$ cat config.mk
export PLATFORM = ihp-sg13g2
export DESIGN_NAME = tilt_event_source
export DESIGN_NICKNAME = d
export VERILOG_FILES = /design/src/rtl/tilt_pkg.sv /design/src/rtl/tilt_debounce.sv /design/src/rtl/tilt_event_source.sv
export SDC_FILE = /design/constraint.sdc
export NUM_CORES = 1
export LEC_CHECK = 0
export BUFFER_PORTS_ARGS = -buffer_cell sg13g2_buf_2
export CAP_MARGIN = 20
export CORE_UTILIZATION = 45
export CTS_CLUSTER_DIAMETER = 40
export DETAILED_ROUTE_END_ITERATION = 16
export GPL_TIMING_DRIVEN = 0
export PLACE_DENSITY = 0.77
export SYNTH_ARGS = -nofsm -noshare
export SYNTH_HDL_FRONTEND = slang
export SYNTH_SLANG_ARGS = --single-unit
$ cat constraint.sdc
create_clock -name clk -period 2.28 [get_ports clk]
set_input_delay 0.228 -clock clk [delete_from_list [all_inputs] [get_ports clk]]
set_output_delay 0.228 -clock clk [all_outputs]
set_load 0.01 [all_outputs]
$ cat src/rtl/tilt_pkg.sv
// Shared types and default timing constants for the tilt event source.
package tilt_pkg;

  typedef enum logic [1:0] {
    IDLE,
    ISSUE,
    WAIT
  } state_t;

  localparam int unsigned DEBOUNCE_CYCLES_DEF = 500_000;
  localparam int unsigned TIMEOUT_CYCLES_DEF  = 1_000_000;

endpackage

$ cat src/rtl/tilt_debounce.sv
// Two-flop synchronizer plus counter debouncer for the raw tilt level;
// emits the accepted level and a one-cycle pulse on its rising transition.
module tilt_debounce
  import tilt_pkg::*;
#(
  parameter int unsigned DEBOUNCE_CYCLES = DEBOUNCE_CYCLES_DEF
) (
  input  logic clk,
  input  logic reset,
  input  logic tilt_raw,
  output logic tilt_stable,
  output logic rise
);

  localparam int unsigned CW = (DEBOUNCE_CYCLES > 2) ? $clog2(DEBOUNCE_CYCLES) : 1;

  logic          sync1;
  logic          tilt_sync;
  logic          stable_d;
  logic [CW-1:0] db_cnt;

  always_ff @(posedge clk or posedge reset) begin
    if (reset) begin
      sync1     <= 1'b0;
      tilt_sync <= 1'b0;
    end else begin
      sync1     <= tilt_raw;
      tilt_sync <= sync1;
    end
  end

  // Any sample agreeing with the accepted level restarts the count, so glitches never accumulate.
  always_ff @(posedge clk or posedge reset) begin
    if (reset) begin
      db_cnt      <= '0;
      tilt_stable <= 1'b0;
    end else if (tilt_sync == tilt_stable) begin
      db_cnt <= '0;
    end else if (db_cnt == CW'(DEBOUNCE_CYCLES - 1)) begin
      db_cnt      <= '0;
      tilt_stable <= tilt_sync;
    end else begin
      db_cnt <= db_cnt + CW'(1);
    end
  end

  always_ff @(posedge clk or posedge reset) begin
    if (reset) stable_d <= 1'b0;
    else       stable_d <= tilt_stable;
  end

  assign rise = tilt_stable & ~stable_d;

endmodule

$ cat src/rtl/tilt_event_source.sv
// Turns debounced tilt rising edges into start/done handshakes with a tilt
// counter, capturing results and tracking timeouts and lost edges.
module tilt_event_source
  import tilt_pkg::*;
#(
  parameter int unsigned WIDTH           = 32,
  parameter int unsigned DEBOUNCE_CYCLES = DEBOUNCE_CYCLES_DEF,
  parameter int unsigned TIMEOUT_CYCLES  = TIMEOUT_CYCLES_DEF
) (
  input  logic             clk,
  input  logic             reset,
  input  logic             tilt_raw,
  output logic             start,
  input  logic             done,
  input  logic [WIDTH-1:0] count_in,
  output logic [WIDTH-1:0] last_count,
  output logic [WIDTH-1:0] event_total,
  output logic             busy,
  output logic             timeout_err,
  output logic             overrun,
  input  logic             clear_err
);

  localparam int unsigned TW = (TIMEOUT_CYCLES > 2) ? $clog2(TIMEOUT_CYCLES) : 1;

  state_t           state, state_next;
  logic             pending, pending_next;
  logic [TW-1:0]    wait_cnt, wait_cnt_next;
  logic [WIDTH-1:0] last_count_next, event_total_next;
  logic             timeout_set, overrun_set;
  logic             tilt_stable, rise, accept;

  tilt_debounce #(
    .DEBOUNCE_CYCLES(DEBOUNCE_CYCLES)
  ) u_debounce (
    .clk        (clk),
    .reset      (reset),
    .tilt_raw   (tilt_raw),
    .tilt_stable(tilt_stable),
    .rise       (rise)
  );

  assign accept = rise & tilt_stable;

  always_ff @(posedge clk or posedge reset) begin
    if (reset) state <= IDLE;
    else       state <= state_next;
  end

  always_comb begin
    state_next       = state;
    pending_next     = pending;
    wait_cnt_next    = wait_cnt;
    last_count_next  = last_count;
    event_total_next = event_total;
    timeout_set      = 1'b0;
    overrun_set      = 1'b0;
    unique case (state)
      IDLE: begin
        // A fresh edge arriving together with a queued one stays queued.
        if (accept || pending) begin
          state_next   = ISSUE;
          pending_next = accept && pending;
        end
      end
      ISSUE: begin
        state_next    = WAIT;
        wait_cnt_next = '0;
      end
      WAIT: begin
        wait_cnt_next = wait_cnt + TW'(1);
        if (done) begin
          state_next      = IDLE;
          last_count_next = count_in;
          if (event_total != '1) event_total_next = event_total + WIDTH'(1);
        end else if (wait_cnt == TW'(TIMEOUT_CYCLES - 1)) begin
          state_next  = IDLE;
          timeout_set = 1'b1;
        end
      end
      default: state_next = IDLE;
    endcase
    if (state != IDLE && accept) begin
      if (pending) overrun_set  = 1'b1;
      else         pending_next = 1'b1;
    end
  end

  always_ff @(posedge clk or posedge reset) begin
    if (reset) begin
      pending     <= 1'b0;
      wait_cnt    <= '0;
      last_count  <= '0;
      event_total <= '0;
      timeout_err <= 1'b0;
      overrun     <= 1'b0;
    end else begin
      pending     <= pending_next;
      wait_cnt    <= wait_cnt_next;
      last_count  <= last_count_next;
      event_total <= event_total_next;
      timeout_err <= timeout_set | (timeout_err & ~clear_err);
      overrun     <= overrun_set | (overrun & ~clear_err);
    end
  end

  assign start = (state == ISSUE);
  assign busy  = (state != IDLE);

endmodule

# Yosys cells after proc, flatten, opt, wreduce, memory -nomap -nowiden

Cells that the tools add are included.

Register bits: 112
Bits in latches: 0
RAM bits: 0
ROM bits: 0
Input port bits: 37
Output and inout port bits: 68
Word-level logic and storage cells: 58
Memories: 0

Add/sub/neg operators: 3
Multipliers: 0
Divide/modulo/power cells: 0
Magnitude comparators: 0
Equality and inequality tests: 8
Shifts and indexed selects: 0
Mux-type cells: 16
Bitwise gates (word level): 9
Reduce and logical (&&, ||, !) cells: 10

Operator list:

| cell                    | count |
|---|---|
| $pmux W20 S2            | 1 |
| $mux W19                | 2 |
| $add A32 B1 Y32 const B | 1 |
| $ne A32 B32 Y1 const B  | 1 |
| $add A20 B1 Y20 const B | 1 |
| $eq A20 B20 Y1 const B  | 1 |
| $add A19 B1 Y19 const B | 1 |
| $eq A19 B19 Y1 const B  | 1 |
| $mux W1                 | 9 |
| $mux W2                 | 3 |
| $pmux W2 S3             | 1 |
| $reduce_and A2 Y1       | 3 |
| $and A1 B1 Y1           | 4 |
| $reduce_bool A2 Y1      | 2 |
| $ne A3 B3 Y1 const B    | 1 |
| $not A1 Y1              | 3 |
| $reduce_and A3 Y1       | 1 |
| $eq A2 B1 Y1 const B    | 1 |
| $eq A2 B2 Y1 const B    | 1 |
| $logic_and A1 B1 Y1     | 2 |
| $logic_not A2 Y1        | 1 |
| $ne A2 B2 Y1 const B    | 1 |
| $or A1 B1 Y1            | 2 |
| $eq A1 B1 Y1            | 1 |
| $logic_or A1 B1 Y1      | 1 |

# Longest topological paths before layout

Gate-level depths: netlist (run 1).

Word-level depth: 8
Mapped depth: 7
Mapped depth without buffers: 5

# Modules after synthesis

A second synthesis (run 1) with hierarchy kept.

Cell total of the unflattened synthesis: 500
Area, all modules: 9561.8 um^2

Modules (own cells, without submodules):

| module            | times used | cells each | area each (um^2) | seq. area each (um^2) |
|---|---|---|---|---|
| tilt_event_source | 1          | 392        | 7584.1           | 4360.0 |
| tilt_debounce     | 1          | 108        | 1977.7           | 1126.7 |

# Worst setup path before layout (run 1)

No wires, ideal clock.

Path type: register to register
From: register event_total[1]
To: register event_total[21]
Arrival time: 1117 ps
Data required time: 2156 ps
Setup slack: 1039 ps
Cell stages (with the launch flop): 7
Period minus slack after synthesis: 1241 ps
Cell sequence: dfrbpq_1 nand4_1 nor4_2 and2_2 buf_8 nand4_1 xnor2_1

Cells in the longest elaborated chain, start to end: 2
Elaborated cells between the ends (all ways): 3
Those cells by class: add/sub (1); eq/ne (1); reduce/logical (1)

Ends and longest elaborated chain:

| what                                                    | line                     | source |
|---|---|---|
| start: declaration                                      | tilt_event_source.sv:17  | `output logic [WIDTH-1:0] event_total,` |
| start signal: assignment                                | tilt_event_source.sv:101 | `event_total <= event_total_next;` |
| branches (longest 2 deep; another with $add A32 B1 Y32) | n/a                      |  |

Several ways; the timed one is not identified.
A chain may end at the register's enable or synchronous reset.

# Final worst setup path (run 1)

From: register state[0]
To: register last_count[20]

Cells in the longest elaborated chain, start to end: 2

Ends and longest elaborated chain:

| what                               | line                     | source |
|---|---|---|
| start: declaration                 | tilt_event_source.sv:26  | `state_t state, state_next;` |
| start signal: assignment           | tilt_event_source.sv:47  | `else state <= state_next;` |
| $eq A2 B2 Y1                       | tilt_event_source.sv:58  | `unique case (state)` |
| $reduce_and A2 Y1 (no source line) | n/a                      |  |
| end signal: assignment             | tilt_event_source.sv:100 | `last_count <= last_count_next;` |
| end: declaration                   | tilt_event_source.sv:16  | `output logic [WIDTH-1:0] last_count,` |

No other way between the ends.

==> flow_summary.toml, run 1 <==
[run_status]
status = "finished with violations"
failed_checks = "fanout limit"

[layout]
layout-drive-gt1-share_pct = 23.3
stdcell_count = 619
ff_latch_area_um2 = 5490
final_cell_mix = "buf_2, dfrbpq_1, buf_1"
fillCellCount = 1037
layout.nets = 658
layout_commonest_cell = "buf_2"
n_antenna_cell = 0
multi_input_area_um2 = 3520
syn2layout_area_growth_pct = 20.8

[timing]
fin_crit_ps = 1810
max_clock_freq_ghz = 0.553
setup_slack_ps = 471
holdWs_ps = 120
slew_headroom_pct = 84.7
rsz0062_at_grt = "false"
slew_viol_final = 0
period_share_pct = 79.3
setup_viol = 0
finClkSkew_ps = 5.55
timing.final.hold_violations = 0
finalSetupTns_ps = 0
tightest_slew_ps = 384
drv_fanout = 1

[yosys]
syn_avg_cell_area_um2 = 20.1
yosys_warnings = 1
ys_types = 31
synth.cell_area_um2 = 9330
ys_ff_latch = 112
synth_nets = 502
postSynthCellCount = 465
ys_seq_area_share_pct = 58.8

[drt]
num_vias = 3836
drt-initial-drc-count = 204
wire_per_inst_um = 27.1
drt-total-wl_mm = 16.8
avgViaCountPerCell = 6.20
first_pass_iters = 4
postRouteAntennaNets = 0
drc = 0

[cts]
clk_pin_slew_worst_paths_ps = 30
cts_resized = 0
htreeDepth = 4
cts_tree = "done"
cts.path.max_buffers = 2
clk_latency_ps = 300
numCtsBuffers = 17
holdBufCountCts = 0
cts-root-buf = "buf_8"
cts_setup_buffers = 0
cts.sinks = 112

[setup_path]
start_kind = "register"
crit_type = "reg -> reg"
worstPathRequired_ps = 2460
cp_data_arrival_time_ps = 1990
worstSetupEndpointType = "register"
cp_max_fo = 8

[placed_design]
globalplace.congestion = 0.542
dpl.cell_count = 601
hpwl_mm = 13.1
port-buffer-count = 104
post-place-ws_ps = 449

[global_routing]
overflow = 0
track_usage_pct = 7.16
grt_pass1_wl_mm = 26.5
grt_start_max_net_pins = 17
antenna_found_initial = 0
grt_pass1_vias = 3933

[pwr]
vdd_ir_drop_max_mv = 8.46
p_leak_nw = 624
power.density_nw_per_um2 = 389

[worst_hold_path]
hold_path.class = "in -> reg"

[floorplanning]
coreArea_um2 = 20100
die_h_um = 179
num_io_pins = 105
dieArea_um2 = 32000
start_util_pct = 46.5
die_w_um = 179
fp-row-count = 37
taps = 0

[job]
maxCapViolCount = 0
==> Yosys cell counts (all sizes together) <==
| library cell | count | area share, % |
|---|---|---|
| a21o | 5 | 0.68 |
| a21oi | 11 | 1.1 |
| a22oi | 1 | 0.12 |
| and2 | 7 | 0.70 |
| and3 | 3 | 0.41 |
| and4 | 6 | 0.93 |
| buf | 23 | 2.4 |
| dfrbpq | 112 | 59 |
| inv | 19 | 1.1 |
| mux2 | 40 | 7.8 |
| nand2 | 26 | 2.1 |
| nand2b | 14 | 1.4 |
| nand3 | 35 | 3.4 |
| nand3b | 4 | 0.54 |
| nand4 | 28 | 3.3 |
| nor2 | 34 | 2.7 |
| nor2b | 6 | 0.58 |
| nor3 | 16 | 1.7 |
| nor4 | 9 | 1.4 |
| o21ai | 19 | 1.8 |
| or2 | 3 | 0.29 |
| xnor2 | 30 | 4.7 |
| xor2 | 14 | 2.2 |
==> flip-flops by register name (all words and copies together) (netlist names) <==
register,count
u_debounce.sync1,1
overrun,1
timeout_err,1
event_total,32
u_debounce.stable_d,1
state,2
last_count,32
wait_cnt,20
u_debounce.tilt_sync,1
u_debounce.tilt_stable,1
pending,1
u_debounce.db_cnt,19
==> power breakdown <==
part	switching (mW)	internal, mW
Clock	0.530	1.05
Sequential	0.0127	2.68
Combinational	0.0566	0.0515
Total	0.599	3.79
==> per-layer routing <==
metal	routed length [um]	global-route usage (%)	share of wire, %
Metal3	6830	10.3	41
Metal4	316	0	1.9
Metal2	9610	19.3	57
Metal5	0	0	0
==> cells by family (layout without fill, tap and decap cells) <==
group	Yosys count	after routing	synth area share, %
compound gates	36	36	3.71
xor+xnor	44	44	6.85
buf+inv	42	196	3.50
flops	112	112	58.8
mux	40	40	7.78
simple gates	191	191	19.4
==> final timing paths <==
path / endpoint / startpoint / slack, ps / depth (start not counted)
worst min-delay path: last_count[18] / count_in[18] / 120 / 2
worst min register to register: u_debounce.tilt_sync / u_debounce.sync1 / 190 / 0
worst max register to register: last_count[20] / state[0] / 470 / 9
max in group asynchronous: last_count[3] / reset / 1190 / 6
min in group asynchronous: u_debounce.tilt_stable / reset / 290 / 3
worst max-delay path: last_count[20] / state[0] / 470 / 9
==> critical path, stage by stage (launching register included) <==
cell	delay, ps
dfrbpq_1	180
nand2b_1	80
buf_2	80
buf_1	160
nor2_2	210
buf_2	150
buf_1	230
buf_2	170
buf_1	230
mux2_1	220
==> cell type report <==
| cell class | instances | share of cell area (%) |
|---|---|---|
| flip-flops and latches | 112 | 48.7 |
| multi-input cells | 311 | 31.2 |
| repair buffers | 137 | 10.6 |
| clock buffers | 17 | 6.65 |
| plain buffers | 23 | 1.98 |
| inverters | 19 | 0.934 |
==> through the flow <==
step           cell area, um2  total power [mW]  util (%)
2_1_floorplan            9330              2.77         -
3_3_place_gp            10300              2.82      51.2
3_5_place_dp            10500              2.83      52.3
4_1_cts                 11300              4.41      56.1
5_1_grt                 11300              4.49      56.2
6_report                11300              4.39      56.2
Power figures use the tool's default switching activity.
==> run 2: changes to the inputs <==
- PLACE_DENSITY: 0.77 -> 0.74
- clock period: 2.28 -> 1.7 ns (I/O delays scaled with it)
==> run 2 against run 1 <==
Effect of this change:
- the flow still finishes with violations (fanout limit)
- global-route usage is 0.16 points higher
- critical path depth is 1 lower
- critical path type unchanged
- critical endpoint is now event_total[21]
- clock power grew 34%
- worst setup slack got worse by 330 ps
- utilization increased by 0.12 points
- die area unchanged
- highest routed layer unchanged
==> flow_summary.toml, run 2 (synthesis results as in run 1) <==
[global_routing]
antenna_found_initial = 0
grt_pass1_wl_mm = 27.0
overflow = 0
grt_pass1_vias = 4024
track_usage_pct = 7.32
grt_start_max_net_pins = 17

[placed_design]
globalplace.congestion = 0.519
placed_cell_area_um2 = 10500
port-buffer-count = 104
post-place-ws_ps = -157
hpwl_mm = 13.3

[layout]
utilization_pct = 56.3
stdcell_area_um2 = 11300
top_regs = "event_total (32), last_count (32), wait_cnt (20)"
n_antenna_cell = 0
layout_commonest_cell = "buf_2"
layout-drive-gt1-share_pct = 24.0
layout.nets = 660
final_cell_mix = "buf_2, dfrbpq_1, mux2_1"
syn2layout_area_growth_pct = 21.1

[drt]
num_vias = 3812
postRouteAntennaNets = 0
wl_metal3_mm = 6.91
dr_wl_metal4_um = 294
drt-initial-drc-count = 143
drc = 0
avgViaCountPerCell = 6.14
wire_per_inst_um = 27.1
metal2_length_mm = 9.63
first_pass_iters = 4
highest_layer = "Metal4"
drt-total-wl_mm = 16.8

[timing]
period_share_pct = 91.9
max_clock_freq_ghz = 0.640
setup_slack_ps = 137
slew_headroom_pct = 86.1
rsz0062_at_grt = "false"
slew_viol_final = 0
timing.final.hold_violations = 0
drv_fanout = 1
finClkSkew_ps = 5.11
setup_viol = 0
fin_crit_ps = 1560
finalSetupTns_ps = 0
tightest_slew_ps = 348

[setup_path]
cp_data_arrival_time_ps = 1730
start_kind = "register"
crit_type = "reg -> reg"
cp_max_fo = 8
worstPathRequired_ps = 1870
worstSetupEndpointType = "register"

[pwr]
p_leak_nw = 618
power.density_nw_per_um2 = 520
vdd_ir_drop_max_mv = 8.06

[floorplanning]
die_h_um = 179
taps = 0
num_io_pins = 105
die_w_um = 179
dieArea_um2 = 32000
start_util_pct = 46.5
fp-row-count = 37
coreArea_um2 = 20100

[cts]
clk_pin_slew_worst_paths_ps = 30
clk_latency_ps = 290
cts_tree = "done"
cts.sinks = 112
cts.path.max_buffers = 2
numCtsBuffers = 17
htreeDepth = 4
cts-root-buf = "buf_8"

[run_status]
failed_checks = "fanout limit"
status = "finished with violations"

[job]
maxCapViolCount = 0

[worst_hold_path]
hold_path.class = "in -> reg"
run 2: cell types whose count changed in the layout (fill, tap and decap cells not counted), sizes merged:
cell and change:
buf +2
run 2: repair_timing:
item	4_1_cts	5_1_grt
resized for setup	3	1
pin swaps	1	1
hold endpoints to repair	1	0
setup buffers	1	2
endpoints found under the setup margin	24	6
hold buffers	1	0
run 2: power by group:
part | internal (mW) | switching (mW)
Clock | 1.41 | 0.703
Sequential | 3.60 | 0.0172
Combinational | 0.0688 | 0.0760
run 2: stage by stage:
stage               hold slack, ps  total power [mW]  instances
floorplan                      184              3.71        465
finish                        65.7              5.87        621
detailed placement             184              3.80        600
global placement               186              3.79        569
global route                  43.6              6.00        621
CTS                           44.6              5.91        619
run 2: layout make-up:
class / count / area [um2]
plain buffers: 23 / 223
clock buffers: 17 / 749
fillers: 1066 / 8780
inverters: 19 / 105
multi-input cells: 311 / 3520
flip-flops and latches: 112 / 5490
repair buffers: 139 / 1220
run 2: per-layer routing:
layer,up-vias,global-route usage [%]
Metal5,-,0
Metal3,39,10.9
Metal2,1753,19.1
Metal4,0,0.253
Metal1,2020,-
run 2: path summary, 6_finish.rpt:
kind	slack, ps	to	depth (start not counted)	from
setup / recovery	140	event_total[21]	8	event_total[0]
hold / removal	70	last_count[27]	2	count_in[27]
setup reg to reg	140	event_total[21]	8	event_total[0]
hold reg to reg	190	u_debounce.tilt_sync	0	u_debounce.sync1
max in group asynchronous	650	last_count[7]	6	reset
min in group asynchronous	370	event_total[9]	4	reset
run 2: critical path: stages (launching register included):
cell and delay (ps):
dfrbpq_1 230, nand4_1 120, buf_2 120, nor4_2 240, and2_2 200, buf_8 80, buf_1 160, nand4_1 170
xnor2_1 120
==> run 3: changes to the inputs <==
- clock period: 1.7 -> 1.55 ns (I/O delays scaled with it)
==> run 3 against run 2 <==
Effect of this change:
- maximum frequency up 8.2%
- wire length grew 0.51%
- the flow still finishes with violations (fanout limit)
- utilization rose by 0.16 points
- critical endpoint unchanged
==> flow_summary.toml, run 3 (synthesis results as in run 1) <==
[run_status]
status = "finished with violations"
failed_checks = "fanout limit"

[setup_path]
critical-path-slowest-cell = "dfrbpq_1"
worstPathRequired_ps = 1720
cp_data_arrival_time_ps = 1620
worstSetupEndpointType = "register"
crit_type = "reg -> reg"
r2r-end = "event_total[21]"
startpoint = "event_total[1]"
cp_max_fo = 8
crit_path_max_incr_delay_ps = 230
cp-endpoint = "event_total[21]"
start_kind = "register"
crit_chain = "nand4_1 -> buf_2 -> nor4_2 -> and2_2 -> buf_8 -> buf_2 -> nand4_1 -> xnor2_1"
reg2regPathDepth = 8
r2r_start = "event_total[1]"
reg2reg_slack_ps = 110

[placed_design]
hpwl_mm = 13.3
port-buffer-count = 104
post-place-ws_ps = -307
dpl.cell_count = 600
placed_cell_area_um2 = 10500
globalplace.congestion = 0.519

[cts]
cts-root-buf = "buf_8"
cts_tree = "done"
clk_latency_ps = 290
cts.sinks = 112
htreeDepth = 4
cts.path.max_buffers = 2
numCtsBuffers = 17
clk_pin_slew_worst_paths_ps = 30

[drt]
postRouteAntennaNets = 0
wire_per_inst_um = 27.2
dr_wl_metal4_um = 302
drt-initial-drc-count = 158
metal2_length_mm = 9.70
avgViaCountPerCell = 6.14
drt-total-wl_mm = 16.9
num_vias = 3822
first_pass_iters = 4
drc = 0
wl_metal3_mm = 6.91

[timing]
timing.final.hold_violations = 0
finalSetupTns_ps = 0
slew_viol_final = 0
drv_fanout = 1
slew_headroom_pct = 86.3
finClkSkew_ps = 5.06
tightest_slew_ps = 343
setup_slack_ps = 106
fin_crit_ps = 1440
holdWs_ps = 50.3
setup_viol = 0
period_share_pct = 93.2
max_clock_freq_ghz = 0.692

[job]
maxCapViolCount = 0

[global_routing]
metal4_usage_pct = 0.253
use_metal3_pct = 10.9
grt_pass1_vias = 4033
antenna_found_initial = 0
overflow = 0
top_usage_layer = "Metal2"
grt_pass1_wl_mm = 27.1
grt_use_metal2_pct = 19.1
grt_start_max_net_pins = 17
track_usage_pct = 7.34

[pwr]
power.density_nw_per_um2 = 569
vdd_ir_drop_max_mv = 8.84
p_total_mw = 6.44
p_leak_nw = 616

[floorplanning]
num_io_pins = 105
start_util_pct = 46.5
taps = 0
fp-row-count = 37
die_h_um = 179
dieArea_um2 = 32000
coreArea_um2 = 20100
die_w_um = 179

[layout]
stdcell_count = 622
layout.nets = 661
fillCellCount = 1066
n_antenna_cell = 0
layout-drive-gt1-share_pct = 24.4
stdcell_area_um2 = 11300
top_regs = "event_total (32), last_count (32), wait_cnt (20)"
utilization_pct = 56.4
layout_commonest_cell = "buf_2"
final_cell_mix = "buf_2, dfrbpq_1, mux2_1"
syn2layout_area_growth_pct = 21.4

[worst_hold_path]
hold_path.class = "in -> reg"
[run 3: cell types whose count changed in the layout (fill, tap and decap cells not counted), sizes merged]
cell	before	now
buf	178	179
[run 3: final cells by class]
class | instances | area [um2] | area share, %
Multi-Input combinational cell | 311 | 3530 | 31.1
Sequential cell | 112 | 5490 | 48.4
Clock buffer | 17 | 749 | 6.61
Timing Repair Buffer | 140 | 1240 | 10.9
Buffer | 23 | 223 | 1.97
Inverter | 19 | 105 | 0.929
[run 3: critical path, delay by kind of cell, from the launching register on]
family	cells	cell delay (ps)
AND/OR/NAND/NOR	4	670
buffers and inverters	3	300
flip-flops	1	230
XOR/XNOR	1	120
[run 3: what timing repair did]
action / CTS / global route
hold endpoints to repair: 1 / 0
gates resized for setup: 3 / 6
cloned: 0 / 0
endpoints found under the setup margin: 35 / 39
pin swaps: 2 / 4
setup buffers: 2 / 2
hold buffers: 1 / 0
[run 3: metal layers]
metal,vias to the layer above,part of all wire [%]
Metal5,-,0
Metal4,0,1.8
Metal3,42,41
Metal2,1757,57
Metal1,2023,-
[run 3: worst min path at each step]
stage               slack [ps]              from                    to  cells after the start
floorplan                  180  u_debounce.sync1  u_debounce.tilt_sync                      0
global placement           190  u_debounce.sync1  u_debounce.tilt_sync                      0
detailed placement         180  u_debounce.sync1  u_debounce.tilt_sync                      0
CTS                         30      count_in[19]        last_count[19]                      2
global route                30      count_in[13]        last_count[13]                      2
finish                      50      count_in[27]        last_count[27]                      2
[run 3: report_power, final]
part	switching, mW	internal (mW)
sequential	0.0190	3.95
combinational	0.0835	0.0754
clock	0.773	1.54
total	0.875	5.57
